--- src/rtl/branch_resolve_bht_pkg.sv ---
// Shared MIPS branch definitions: opcode/rt encodings and BHT counter type.
package branch_defs;

    localparam logic [5:0] OP_REGIMM = 6'b000001;
    localparam logic [5:0] OP_BEQ    = 6'b000100;
    localparam logic [5:0] OP_BNE    = 6'b000101;
    localparam logic [5:0] OP_BLEZ   = 6'b000110;
    localparam logic [5:0] OP_BGTZ   = 6'b000111;

    localparam logic [4:0] RT_BLTZ   = 5'b00000;
    localparam logic [4:0] RT_BGEZ   = 5'b00001;
    localparam logic [4:0] RT_BLTZAL = 5'b10000;
    localparam logic [4:0] RT_BGEZAL = 5'b10001;

    // 2-bit saturating counter; bit 1 is the taken prediction
    typedef enum logic [1:0] {
        SNT = 2'b00,
        WNT = 2'b01,
        WT  = 2'b10,
        ST  = 2'b11
    } bht_ctr_t;

    // Saturating step toward the resolved direction
    function automatic bht_ctr_t ctr_next(input bht_ctr_t c, input logic taken);
        bht_ctr_t n;
        n = c;
        case (c)
            SNT:     n = taken ? WNT : SNT;
            WNT:     n = taken ? WT  : SNT;
            WT:      n = taken ? ST  : WNT;
            ST:      n = taken ? ST  : WT;
            default: n = WNT;
        endcase
        return n;
    endfunction

endpackage

--- src/rtl/branch_resolve_bht_cond.sv ---
// Branch decode and condition evaluation for conditional MIPS branches.
module br_cond
    import branch_defs::*;
#(
    parameter int DATA_W = 32
) (
    input  logic [5:0]        op,
    input  logic [4:0]        rt,
    input  logic [DATA_W-1:0] a,
    input  logic [DATA_W-1:0] b,
    output logic              is_branch,
    output logic              cond,
    output logic              is_link
);

    logic s;
    logic z;

    assign s = a[DATA_W-1];
    assign z = (a == '0);

    // Decode opcode / REGIMM sub-opcode and evaluate the branch condition
    always_comb begin
        is_branch = 1'b0;
        cond      = 1'b0;
        is_link   = 1'b0;
        case (op)
            OP_BEQ: begin
                is_branch = 1'b1;
                cond      = (a == b);
            end
            OP_BNE: begin
                is_branch = 1'b1;
                cond      = (a != b);
            end
            OP_BLEZ: begin
                is_branch = 1'b1;
                cond      = s || z;
            end
            OP_BGTZ: begin
                is_branch = 1'b1;
                cond      = !s && !z;
            end
            OP_REGIMM: begin
                case (rt)
                    RT_BLTZ: begin
                        is_branch = 1'b1;
                        cond      = s;
                    end
                    RT_BGEZ: begin
                        is_branch = 1'b1;
                        cond      = !s;
                    end
                    RT_BLTZAL: begin
                        is_branch = 1'b1;
                        cond      = s;
                        is_link   = 1'b1;
                    end
                    RT_BGEZAL: begin
                        is_branch = 1'b1;
                        cond      = !s;
                        is_link   = 1'b1;
                    end
                    default: ;
                endcase
            end
            default: ;
        endcase
    end

endmodule

--- src/rtl/branch_resolve_bht.sv ---
// Branch resolution unit: registered outcome/mispredict, 2-bit BHT, statistics.
module branch_resolve_bht
    import branch_defs::*;
#(
    parameter int DATA_W    = 32,
    parameter int BHT_DEPTH = 64,
    parameter int IDX_W     = $clog2(BHT_DEPTH),
    parameter int STAT_W    = 16
) (
    input  logic              clk,
    input  logic              rst_n,
    input  logic              stall,
    input  logic              flush,
    input  logic              valid_i,
    input  logic [31:0]       pc_i,
    input  logic [5:0]        op_i,
    input  logic [4:0]        rt_i,
    input  logic [DATA_W-1:0] a_i,
    input  logic [DATA_W-1:0] b_i,
    input  logic              pred_taken_i,
    input  logic [31:0]       fetch_pc_i,
    output logic              pred_taken_o,
    output logic              res_valid_o,
    output logic              res_taken_o,
    output logic              res_link_o,
    output logic              mispredict_o,
    output logic [STAT_W-1:0] br_count_o,
    output logic [STAT_W-1:0] mispred_count_o
);

    logic             is_branch;
    logic             cond;
    logic             is_link;
    logic             acc;
    logic             mispred;
    logic [IDX_W-1:0] upd_idx;
    logic [IDX_W-1:0] fetch_idx;
    bht_ctr_t         fetch_ctr;
    bht_ctr_t         bht [BHT_DEPTH];
    logic             unused_pc_bits;

    br_cond #(
        .DATA_W (DATA_W)
    ) u_cond (
        .op        (op_i),
        .rt        (rt_i),
        .a         (a_i),
        .b         (b_i),
        .is_branch (is_branch),
        .cond      (cond),
        .is_link   (is_link)
    );

    assign acc       = valid_i && is_branch && !stall && !flush;
    assign mispred   = (cond != pred_taken_i);
    assign upd_idx   = pc_i[IDX_W+1:2];
    assign fetch_idx = fetch_pc_i[IDX_W+1:2];

    // Fetch reads the array state before this edge's update (no bypass)
    assign fetch_ctr    = bht[fetch_idx];
    assign pred_taken_o = fetch_ctr[1];

    assign unused_pc_bits = ^{pc_i[31:IDX_W+2], pc_i[1:0],
                              fetch_pc_i[31:IDX_W+2], fetch_pc_i[1:0]};

    // Result registers: hold on stall, capture on accept, otherwise clear
    always_ff @(posedge clk or negedge rst_n) begin
        if (!rst_n) begin
            res_valid_o  <= 1'b0;
            res_taken_o  <= 1'b0;
            res_link_o   <= 1'b0;
            mispredict_o <= 1'b0;
        end else if (!stall) begin
            if (acc) begin
                res_valid_o  <= 1'b1;
                res_taken_o  <= cond;
                res_link_o   <= is_link;
                mispredict_o <= mispred;
            end else begin
                res_valid_o  <= 1'b0;
                res_taken_o  <= 1'b0;
                res_link_o   <= 1'b0;
                mispredict_o <= 1'b0;
            end
        end
    end

    // BHT: every entry weakly not-taken on reset, saturating train on accept
    always_ff @(posedge clk or negedge rst_n) begin
        if (!rst_n) begin
            for (int unsigned i = 0; i < BHT_DEPTH; i++) begin
                bht[i] <= WNT;
            end
        end else if (acc) begin
            bht[upd_idx] <= ctr_next(bht[upd_idx], cond);
        end
    end

    // Saturating branch and mispredict statistics
    always_ff @(posedge clk or negedge rst_n) begin
        if (!rst_n) begin
            br_count_o      <= '0;
            mispred_count_o <= '0;
        end else if (acc) begin
            if (br_count_o != '1) begin
                br_count_o <= br_count_o + 1'b1;
            end
            if (mispred && (mispred_count_o != '1)) begin
                mispred_count_o <= mispred_count_o + 1'b1;
            end
        end
    end

endmodule

--- config.mk ---
export PLATFORM = ihp-sg13g2
export DESIGN_NAME = branch_resolve_bht
export DESIGN_NICKNAME = d
export VERILOG_FILES = /design/src/rtl/branch_resolve_bht_pkg.sv /design/src/rtl/branch_resolve_bht_cond.sv /design/src/rtl/branch_resolve_bht.sv
export SDC_FILE = /design/constraint.sdc
export NUM_CORES = 1
export LEC_CHECK = 0
export ABC_AREA = 1
export BUFFER_PORTS_ARGS = -buffer_cell sg13g2_buf_2
export CAP_MARGIN = 20
export CORE_MARGIN = 24
export CORE_UTILIZATION = 50
export CTS_BUF_LIST = sg13g2_buf_16
export CTS_CLUSTER_DIAMETER = 80
export DETAILED_ROUTE_END_ITERATION = 10
export GPL_TIMING_DRIVEN = 0
export PLACE_DENSITY = 0.76
export SLEW_MARGIN = 5
export SYNTH_ARGS = -nofsm -noshare
export SYNTH_HDL_FRONTEND = slang
export SYNTH_SLANG_ARGS = --single-unit
--- constraint.sdc ---
create_clock -name clk -period 1.52 [get_ports clk]
set_input_delay 0.076 -clock clk [delete_from_list [all_inputs] [get_ports clk]]
set_output_delay 0.076 -clock clk [all_outputs]
set_load 0.1 [all_outputs]
==> run metrics, run 1 <==
CP Max Fanout 8; Finished Cell Area between 0.02 and 0.03 sq mm; worst-case clock skew 6.81 ps; period utilization 1.10; main area contributors after synthesis dfrbpq_1 43%, nand2_1 19%, nor2_1 9.0%; Hold Slack 105 ps; Commonest cells post-synth 493 x nand2_1, 229 x nor2_1, 167 x inv_1; RSZ-0062 raised after global routing yes; Worst Setup End Kind register; dpl hpwl 36600 um; DRT iter0 DRCs 861; max-fanout violation count 1; Worst Path Class, Setup register to register; status complete, but fails checks; pre-CTS setup slack -1200 ps; clock share of power 0.476; Comb pwr share 0.090; Finished Core Util 0.703; row count 50; synthesized cell area 0.0185 sq mm; Non-Filler Instances 1834; slew margin rel. 0.848; maxcap violations 0; fmax 597 MHz; synth unique cells 28; Worst setup SP type register; DR DRC count 0; depth of the worst hold-timing path 4; hold_sp pred_taken_i; first-pass GRT wire length 76900 um; via count about 11000; biggest area consumer among synthesized cells dfrbpq_1; Clk pin slew, worst setup/hold paths ~20 ps; Cells after Synth roughly 1500; Syn. warnings 1; Avg Cell Area, Syn 12.5 sq um; Worst Path Required 1690 ps; r2r worst-path depth 17; Die Y 240 um; final count of hold timing violations 0; Total GRT Usage 0.116; diode count 0; wire length per cell 29.7 um; total power about 14 mW; RD Place Congestion 0.563; Max IR drop VDD 22.7 mV; layout cell share with drive strength beyond 1 0.275; pwr dens 534 mW/mm^2; final worst slack -155 ps; final antenna-violating net count 0; clock latency on the worst-skew pair 290 ps; failing checks max-fanout violations, negative setup slack; actual slew at the worst max-slew pin 381 ps; die area just under 0.06 sq mm; Pre-antenna DRT Iters 5; Internal 11.1 mW; NetSw 2.48 mW; Seq cells post-synth 164; global route total overflow 0; number of buffers inserted by port buffering 123; vias in the first global route approximately 11000; Net Sw Frac 0.182; Initial Util 0.509; crit path launch br_count_o[0]; crit path DAT 1850 ps; Setup TNS -3060 ps; boundary pin count 182; r2r startpoint br_count_o[0]; sequential power share 0.434; share of the synthesized area in the top cell type 0.435; Max Transition Viols Final 0; num tapcells 0; clock tree buffer depth 3; Area growth syn-to-layout 38.0%; DIE WIDTH 240 um; CTS sink count 164; number of vias per cell 6.24; syn_nets 1625; final setup vio count 32; CTS Buf Count between 40 and 50; final WL 54400 um; Final #Nets 1974; area of placed instances 0.0203 sq mm; Post-Place Cells 1686; Synth Flop Type dfrbpq_1; sequential area share after synthesis 0.435; hold crit path type primary input to register; CTS tree done; P_leak 903 nW; most common cell in the netlist nand2_1; largest net degree at the start of global routing 17; Root Buffer buf_16; H-tree Lvls 5; Final min period about 1700 ps; core area 0.0363 sq mm; antenna violations before repair 0
-- cell type report --
cell class | instances | area, sq um
repair buffers | 303 | 3450
inverters | 167 | 991
clock buffers | 49 | 2220
plain buffers | 49 | 1010
fillers | 1597 | 10800
clock inverters | 7 | 38.1
flip-flops and latches | 164 | 8070
multi-input cells | 1095 | 9710
-- worst max-delay path: stages, from the launching register on --
cell and delay [ps]:
dfrbpq_2 190, nand2_2 70, nor2b_2 70, nand2_2 60
nor2b_2 70, nand2_2 70, nor2b_2 80, nand2_2 70
nor2b_2 60, nand3_1 120, nor3_2 130, nand3_1 120
buf_2 120, nand2_2 60, buf_8 100, buf_16 80
nand2_2 60, nand2_2 40
-- worst paths after layout --
path / endpoint / slack, ps
worst min register to register: bht[66] / 290
max in group asynchronous: bht[24] / 430
worst max-delay path: br_count_o[11] / -160
worst max register to register: br_count_o[11] / -160
worst min-delay path: mispred_count_o[15] / 110
min in group asynchronous: mispred_count_o[8] / 310
-- power groups by stage --
stage	registers (mW)	logic (mW)	clock network, mW
floorplan	6.03	0.347	0
global placement	5.98	0.716	0
detailed placement	5.96	0.796	0
CTS	5.91	0.916	6.43
global route	5.92	1.30	6.65
finish	5.92	1.23	6.48
-- logic make-up (layout without fill, tap and decap cells) --
group | after synthesis | in the layout | synth area share
AND/OR/NAND/NOR | 943 | 943 | 0.399
buffers and inverters | 221 | 575 | 0.0761
flip-flops | 164 | 164 | 0.435
AO/OA/AOI/OAI | 109 | 109 | 0.0561
XOR/XNOR | 41 | 41 | 0.0322
multiplexers | 2 | 2 | 0.00196
-- metal layers --
metal / wire length (um) / global-route usage
Metal3: 22000 / 0.175
Metal2: 26900 / 0.294
Metal4: 5440 / 0.00945
Metal5: 87 / 0
-- what timing repair did --
action / in CTS / in global routing
setup buffers: 89 / 32
pin swaps: 22 / 67
hold buffers: 4 / 0
setup endpoints to repair: 162 / 160
endpoints found under the hold margin: 3 / 0
gates resized for setup: 145 / 243
-- flip-flops by register name, summed over array words and instances, names as in the netlist --
register / count
bht: 128
br_count_o: 16
mispred_count_o: 16
mispredict_o: 1
res_link_o: 1
res_taken_o: 1
res_valid_o: 1
-- placed cells by master (no fill, tap or decap) --
| cell | Yosys | final |
|---|---|---|
| a21o_1 | 2 | 2 |
| a21oi_1 | 41 | 37 |
| a21oi_2 | 1 | 5 |
| a221oi_1 | 3 | 3 |
| a22oi_1 | 10 | 10 |
| and2_1 | 2 | 2 |
| buf_1 | 30 | 129 |
| buf_16 | 1 | 70 |
| buf_2 | 20 | 141 |
| buf_4 | 2 | 13 |
| buf_8 | 1 | 44 |
| dfrbpq_1 | 164 | 142 |
| dfrbpq_2 | 0 | 22 |
| dlygate4sd3_1 | 0 | 4 |
| inv_1 | 167 | 143 |
| inv_2 | 0 | 24 |
| inv_4 | 0 | 7 |
| mux2_1 | 2 | 2 |
| nand2_1 | 493 | 407 |
| nand2_2 | 23 | 109 |
| nand2b_1 | 12 | 10 |
| nand2b_2 | 0 | 2 |
| nand3_1 | 109 | 109 |
| nand4_1 | 2 | 2 |
| nor2_1 | 229 | 194 |
| nor2_2 | 0 | 35 |
| nor2b_1 | 26 | 22 |
| nor2b_2 | 3 | 7 |
| nor3_1 | 25 | 15 |
| nor3_2 | 5 | 15 |
| nor4_1 | 14 | 3 |
| nor4_2 | 0 | 11 |
| o21ai_1 | 52 | 52 |
| xnor2_1 | 30 | 30 |
| xor2_1 | 11 | 11 |
Note: power is estimated with default switching activity, not from simulation.
==> inputs of run 2 (changes only) <==
Settings changed: ABC_AREA 1 to not set, CAP_MARGIN 20 to 10, SKIP_LAST_GASP set to 1.
==> run 2 against run 1 <==
Against the previous run:
- the run still ends with max-fanout violations, negative setup slack unresolved
- largest cell class unchanged
- combinational power is 20% higher
- wire length decreased by 14%
- power up 1.1%
==> run metrics, run 2 <==
status complete, but fails checks; failing checks max-fanout violations, negative setup slack; die area 0.0556 sq mm (-3.6%); Avg Cell Area, Syn 17.0 sq um (+36%); RD Place Congestion 0.631 (+12%); Worst setup SP type primary input; antenna violations before repair 0 (unchanged); Commonest cells post-synth 164 x dfrbpq_1, 154 x nand2_1, 135 x nor2_1; global route total overflow 0 (unchanged); hold crit path type primary input to register; pwr dens 582 mW/mm^2 (+8.8%); Initial Util 0.508 (-0.00141); Finished Core Util 0.681 (-0.0214); r2r worst-path depth 13 (-4); max-fanout violation count 1 (unchanged); syn_nets 1182 (-27%); final worst slack -403 ps (-247 ps); wire length per cell 34.6 um (+17%); Clk pin slew, worst setup/hold paths 20 ps (about the same); Net Sw Frac 0.179 (-0.00333); Final #Nets 1488 (-25%); Syn. warnings 1 (unchanged); Comb pwr share 0.107 (+0.017); Hold EP mispredict_o; layout cell share with drive strength beyond 1 0.300 (+0.0246); Area growth syn-to-layout 34.2%; final WL 46600 um (-14%); Worst path slowest cell mux2_1; Synth Flop Type dfrbpq_1; fmax 520 MHz (-13%); DR DRC count 0 (unchanged); via count 9225 (-19%); diode count 0 (unchanged); Worst Path Required 1670 ps (-20 ps); clock tree buffer depth 3 (unchanged); CTS Buf Count 49 (unchanged); Max Transition Viols Final 0 (unchanged); most frequent cells in the layout 153 x buf_2, 153 x nand2_1, 135 x dfrbpq_1; Reg with most FFs bht; NetSw 2.46 mW (-0.76%); Worst R2R Setup Slack -370 ps (-210 ps); pre-CTS setup slack -1650 ps (-452 ps); CP Max Fanout 8 (unchanged); maxcap violations 0 (unchanged); R2R Path End bht[78]; synth unique cells 36 (+29%); main area contributors after synthesis dfrbpq_1 46%, mux4_1 7.3%, nand2_1 6.3%; Cells after Synth 1037 (-30%); final count of hold timing violations 0 (unchanged); Pre-antenna DRT Iters 5 (unchanged); largest net degree at the start of global routing 17 (unchanged); row count 49 (-2.0%); Critical Path, Cell by Cell buf_8, buf_8, buf_4, buf_2, buf_8, mux4_1, mux2_1, a22oi_1, and2_2, nand4_1, buf_1, nand3_1, o21ai_1, buf_2, buf_16, buf_16, buf_16, o21ai_1; CP Buf/Inv Count 10 (+7); CP max stage delay 180 ps (about the same); crit path DAT 2080 ps (+230 ps); CP delay by family, top buffers and inverters; dpl hpwl 33200 um (-9.2%); max reg flops 128 (unchanged); P_leak 934 nW (+3.4%); Die Y 236 um (-1.8%); Root Buffer buf_16; Total GRT Usage 0.109 (-0.00749); slew margin rel. 0.842 (-0.00611); clock share of power 0.468 (-0.008); biggest regs bht (128), br_count_o (16), mispred_count_o (16); Seq cells post-synth 164 (unchanged); clock latency on the worst-skew pair 290 ps (about the same); depth of the worst hold-timing path 3 (-1); DIE WIDTH 236 um (-1.8%); synthesized cell area 0.0176 sq mm (-4.5%); r2r startpoint bht[91]; DRT iter0 DRCs 613 (-29%); period utilization 1.26 (+0.163); RSZ-0062 raised after global routing yes; CTS sink count 164 (unchanged); hold_sp stall; share of the synthesized area in the top cell type 0.455 (+0.0204); final setup vio count 142 (+340%); core area 0.0348 sq mm (-4.2%); num tapcells 0 (unchanged); Worst Path Class, Setup primary input to register; total power 13.8 mW (+1.1%); number of buffers inserted by port buffering 120 (-2.4%); Internal 11.3 mW (+1.5%); first-pass GRT wire length 67800 um (-12%); Worst Setup End Kind register; Max IR drop VDD 14.6 mV (-36%); actual slew at the worst max-slew pin 396 ps (+15.3 ps); H-tree Lvls 5 (unchanged); most common cell in the netlist dfrbpq_1; Non-Filler Instances 1347 (-27%); boundary pin count 182 (unchanged); CTS tree done; Final min period 1920 ps (+247 ps); Post-Place Cells 1234 (-27%); sequential power share 0.426 (-0.008); vias in the first global route 8971 (-16%); number of vias per cell 6.85 (+9.7%); worst-case clock skew 10.0 ps (+3.22 ps); final antenna-violating net count 0 (unchanged); sequential area share after synthesis 0.455 (+0.0204); biggest area consumer among synthesized cells dfrbpq_1
## run 2: cell types whose count changed in the layout (fill, tap and decap cells not counted), sizes merged, moves of 32 or more
cell,previous run,this run
nand3,109,24
a21oi,42,76
nor2,229,137
o21ai,52,84
mux4,0,34
inv,174,48
nand2,516,162
## run 2: final cells by class
type	count	area, sq um
plain buffers	65	1230
flip-flops and latches	164	8090
repair buffers	259	3270
clock inverters	6	32.7
clock buffers	49	2220
fillers	1483	11100
multi-input cells	762	8600
inverters	42	238
## run 2: power groups by stage
stage | Combinational (mW) | Clock [mW] | Sequential [mW]
floorplan | 0.542 | 0 | 5.98
global placement | 0.900 | 0 | 5.93
detailed placement | 0.985 | 0 | 5.91
CTS | 1.34 | 6.43 | 5.87
global route | 1.52 | 6.63 | 5.87
finish | 1.47 | 6.44 | 5.86
## run 2: cell families (layout without fill, tap and decap cells)
group / Yosys count / after routing / synth area share
simple gates: 437 / 437 / 0.205
compound gates: 211 / 211 / 0.127
flops: 164 / 164 / 0.455
buf+inv: 111 / 421 / 0.0692
xor+xnor: 59 / 59 / 0.0485
mux: 55 / 55 / 0.0950
## run 2: worst max path at each step
stage / startpoint / end / slack [ps] / cells past startpoint
2_1_floorplan: mispred_count_o[1] / mispred_count_o[6] / -200 / 11
3_3_place_gp: rst_n / bht[27] / -840 / 1
3_5_place_dp: pc_i[3] / bht[59] / -1650 / 17
4_1_cts: bht[91] / bht[59] / -210 / 12
5_1_grt: bht[89] / bht[12] / -430 / 13
6_report: pc_i[4] / bht[78] / -400 / 18
## run 2: metal layers
| layer | global-route usage | up-vias | share of wire | wire length (um) |
|---|---|---|---|---|
| Metal1 | - | 4359 | - | - |
| Metal2 | 0.258 | 4374 | 0.47 | 21900 |
| Metal3 | 0.175 | 467 | 0.45 | 21000 |
| Metal4 | 0.0113 | 25 | 0.077 | 3570 |
| Metal5 | 0 | - | 0.0036 | 168 |
## run 2: repair_timing
item	CTS	global route
gates cloned	0	0
setup endpoints to repair	143	144
setup buffers	32	30
pin swaps	80	34
gates resized for setup	134	71
hold buffers	2	0
endpoints found under the hold margin	1	0
## run 2: metrics by stage
stage / setup TNS, ps / cell area (sq um) / hold WS [ps]
2_1_floorplan: -2470 / 17800 / 173
6_report: -41330 / 23700 / 23.5
5_1_grt: -46980 / 23700 / 32.7
3_5_place_dp: -177800 / 19400 / 270
4_1_cts: -16490 / 23000 / 3.39
3_3_place_gp: -173120 / 18900 / 256
## run 2: worst min-delay path, cell delays in order
cell     delay [ps]
buf_1           110
nand2_1          50
nand2_1          40
==> inputs of run 3 (changes only) <==
Settings changed: BUFFER_PORTS_ARGS -buffer_cell sg13g2_buf_2 to not set, DONT_BUFFER_PORTS set to 1, MAX_ROUTING_LAYER set to Metal4, PLACE_DENSITY 0.76 to 0.7, TNS_END_PERCENT set to 50.
==> run 3 against run 2 <==
Against the previous run:
- the flow finishes with violations (negative hold slack, max-fanout violations, negative setup slack)
- non-clock buffer count shrank 152
- wire length decreased by 7.9%
- fmax is 6.3% higher
- combinational power is 20% lower
- flip-flop and latch count is the same
- sequential power up 2%
- die area unchanged
- sequential share of layout area is 2.1 points higher
- largest power group unchanged
==> run metrics, run 3 (synthesized netlist as in run 2, its figures left out) <==
actual slew at the worst max-slew pin 522 ps (+125 ps); CP max stage delay 350 ps (+170 ps); r2r worst-path depth 11 (-2); WL Metal3 19500 um (-6.9%); DR DRC count 0 (unchanged); max-fanout violation count 1 (unchanged); CP Buf/Inv Count 3 (-7); final setup vio count 147 (+3.5%); H-tree Lvls 5 (unchanged); Final min period 1810 ps (-113 ps); fmax 553 MHz (+6.3%); die area 0.0556 sq mm (unchanged); final worst slack -289 ps (+113 ps); RD Place Congestion 0.853 (+35%); final antenna-violating net count 0 (unchanged); number of vias per cell 7.08 (+3.4%); max reg flops 128 (unchanged); clock latency on the worst-skew pair 290 ps (about the same); maxcap violations 0 (unchanged); Worst R2R Setup Slack -290 ps (+80 ps); failing checks negative hold slack, max-fanout violations, negative setup slack; Seq. cell area 0.00810 sq mm (+0.13%); Worst setup SP type register; status complete, but fails checks; routed length on Metal4 3440 um (-3.7%); Initial Util 0.508 (unchanged); Root Buffer buf_16; Fillers 1570 (+5.9%); final count of hold timing violations 102 (+102); DIE WIDTH 236 um (unchanged); Reg with most FFs bht; wire length per cell 35.9 um (+3.8%); pre-CTS setup slack -1610 ps (+35.0 ps); Max IR drop VDD 5.68 mV (-61%); RSZ-0062 raised after global routing yes; crit path DAT 1970 ps (-110 ps); number of buffers inserted by port buffering 0 (-100%); Worst Path Required 1680 ps (about the same); final WL 42900 um (-7.9%); Hold Slack -68.3 ps (-91.8 ps); Post-Place Cells 1085 (-12%); Worst path slowest cell dfrbpq_2; commonest non-fill, non-tap cell in the layout nand2_1; diode count 0 (unchanged); DRT iter0 DRCs 766 (+25%); most frequent cells in the layout 153 x nand2_1, 129 x dfrbpq_1, 128 x nor2_1; post-route Metal2 wirelength 20000 um (-8.8%); period utilization 1.19 (-0.0746); pwr dens 607 mW/mm^2 (+4.3%); CTS tree done; Pre-antenna DRT Iters 5 (unchanged); Max Transition Viols Final 0 (unchanged); layout cell share with drive strength beyond 1 0.226 (-0.0742); first-pass GRT wire length 62900 um (-7.2%); Critical Path, Cell by Cell and4_1, nand4_1, nor4_2, nand3_1, and3_1, o21ai_1, buf_2, buf_8, buf_1, a21oi_2, xor2_1; Area growth syn-to-layout 26.4%; Die Y 236 um (unchanged); biggest regs bht (128), br_count_o (16), mispred_count_o (16); antenna violations before repair 0 (unchanged); core area 0.0348 sq mm (unchanged); via count 8471 (-8.2%); dpl hpwl 30200 um (-9.0%); r2r startpoint mispred_count_o[2]; R2R Path End mispred_count_o[6]; row count 49 (unchanged); P_leak 998 nW (+6.8%); CTS sink count 164 (unchanged); multi-input combinational cell area 0.00856 sq mm (-0.44%); num tapcells 0 (unchanged); CP Max Fanout 4 (-4); slew margin rel. 0.792 (-0.0500); clock tree buffer depth 3 (unchanged); Non-Filler Instances 1196 (-11%); largest net degree at the start of global routing 153 (+136); CP delay by family, top simple AND/OR/NAND/NOR gates; global route total overflow 0 (unchanged); worst-case clock skew 5.98 ps (-4.04 ps); Total GRT Usage 0.139 (+0.0303); Final #Nets 1336 (-10%); Clk pin slew, worst setup/hold paths 20 ps (about the same); Worst Path Class, Setup register to register; CTS Buf Count 49 (unchanged); Worst Setup End Kind register; vias in the first global route 8384 (-6.5%); boundary pin count 182 (unchanged); hold crit path type primary input to asynchronous set/reset pin
run 3: changes by cell type in the layout (fill, tap and decap cells not counted), sizes merged:
cell / change
buf: -156
dlygate4sd3: +4
inv: +1
run 3: timing repair:
item	in CTS	in global routing
pin swaps	63	37
endpoints found under the setup margin	147	152
hold buffers	6	0
setup buffers	31	21
endpoints found under the hold margin	15	0
gates resized for setup	120	69
run 3: stage by stage:
stage	TNS (ps)	hold slack [ps]	power, mW	util	cell area, sq um
final	-30110	-68.3	13.5	0.642	22300
after global routing	-42150	21.6	13.8	0.642	22300
after CTS	-25360	9.29	13.4	0.623	21600
after detailed placement	-175060	208	6.71	0.521	18100
after global placement	-40650	194	6.66	0.511	17800
after floorplan	-2510	173	6.52	-	17800
run 3: how the worst max path moves through the flow:
stage | cells after the start | slack, ps | end | startpoint
after floorplan | 11 | -200 | mispred_count_o[6] | mispred_count_o[1]
after global placement | 5 | -390 | pred_taken_o | fetch_pc_i[2]
after detailed placement | 17 | -1610 | bht[49] | pc_i[3]
after CTS | 12 | -220 | bht[39] | bht[85]
after global routing | 12 | -350 | bht[45] | bht[85]
final | 11 | -290 | mispred_count_o[6] | mispred_count_o[2]
run 3: area by class of cell:
type | instances | area share
repair buffers | 106 | 0.0843
flip-flops and latches | 164 | 0.363
clock buffers | 49 | 0.0996
inverters | 42 | 0.0107
multi-input cells | 762 | 0.384
plain buffers | 66 | 0.0570
clock inverters | 7 | 0.00171
run 3: routing by layer:
layer | vias up | part of all wire | GRT usage
Metal5 | - | 0 | -
Metal4 | 0 | 0.080 | 0.00732
Metal3 | 420 | 0.45 | 0.163
Metal2 | 3999 | 0.47 | 0.240
Metal1 | 4052 | - | -
run 3: report_power, final:
| part | total, mW | switching [mW] | internal [mW] |
|---|---|---|---|
| registers | 5.95 | 0.109 | 5.84 |
| logic | 1.17 | 0.466 | 0.701 |
| clock network | 6.42 | 1.74 | 4.68 |
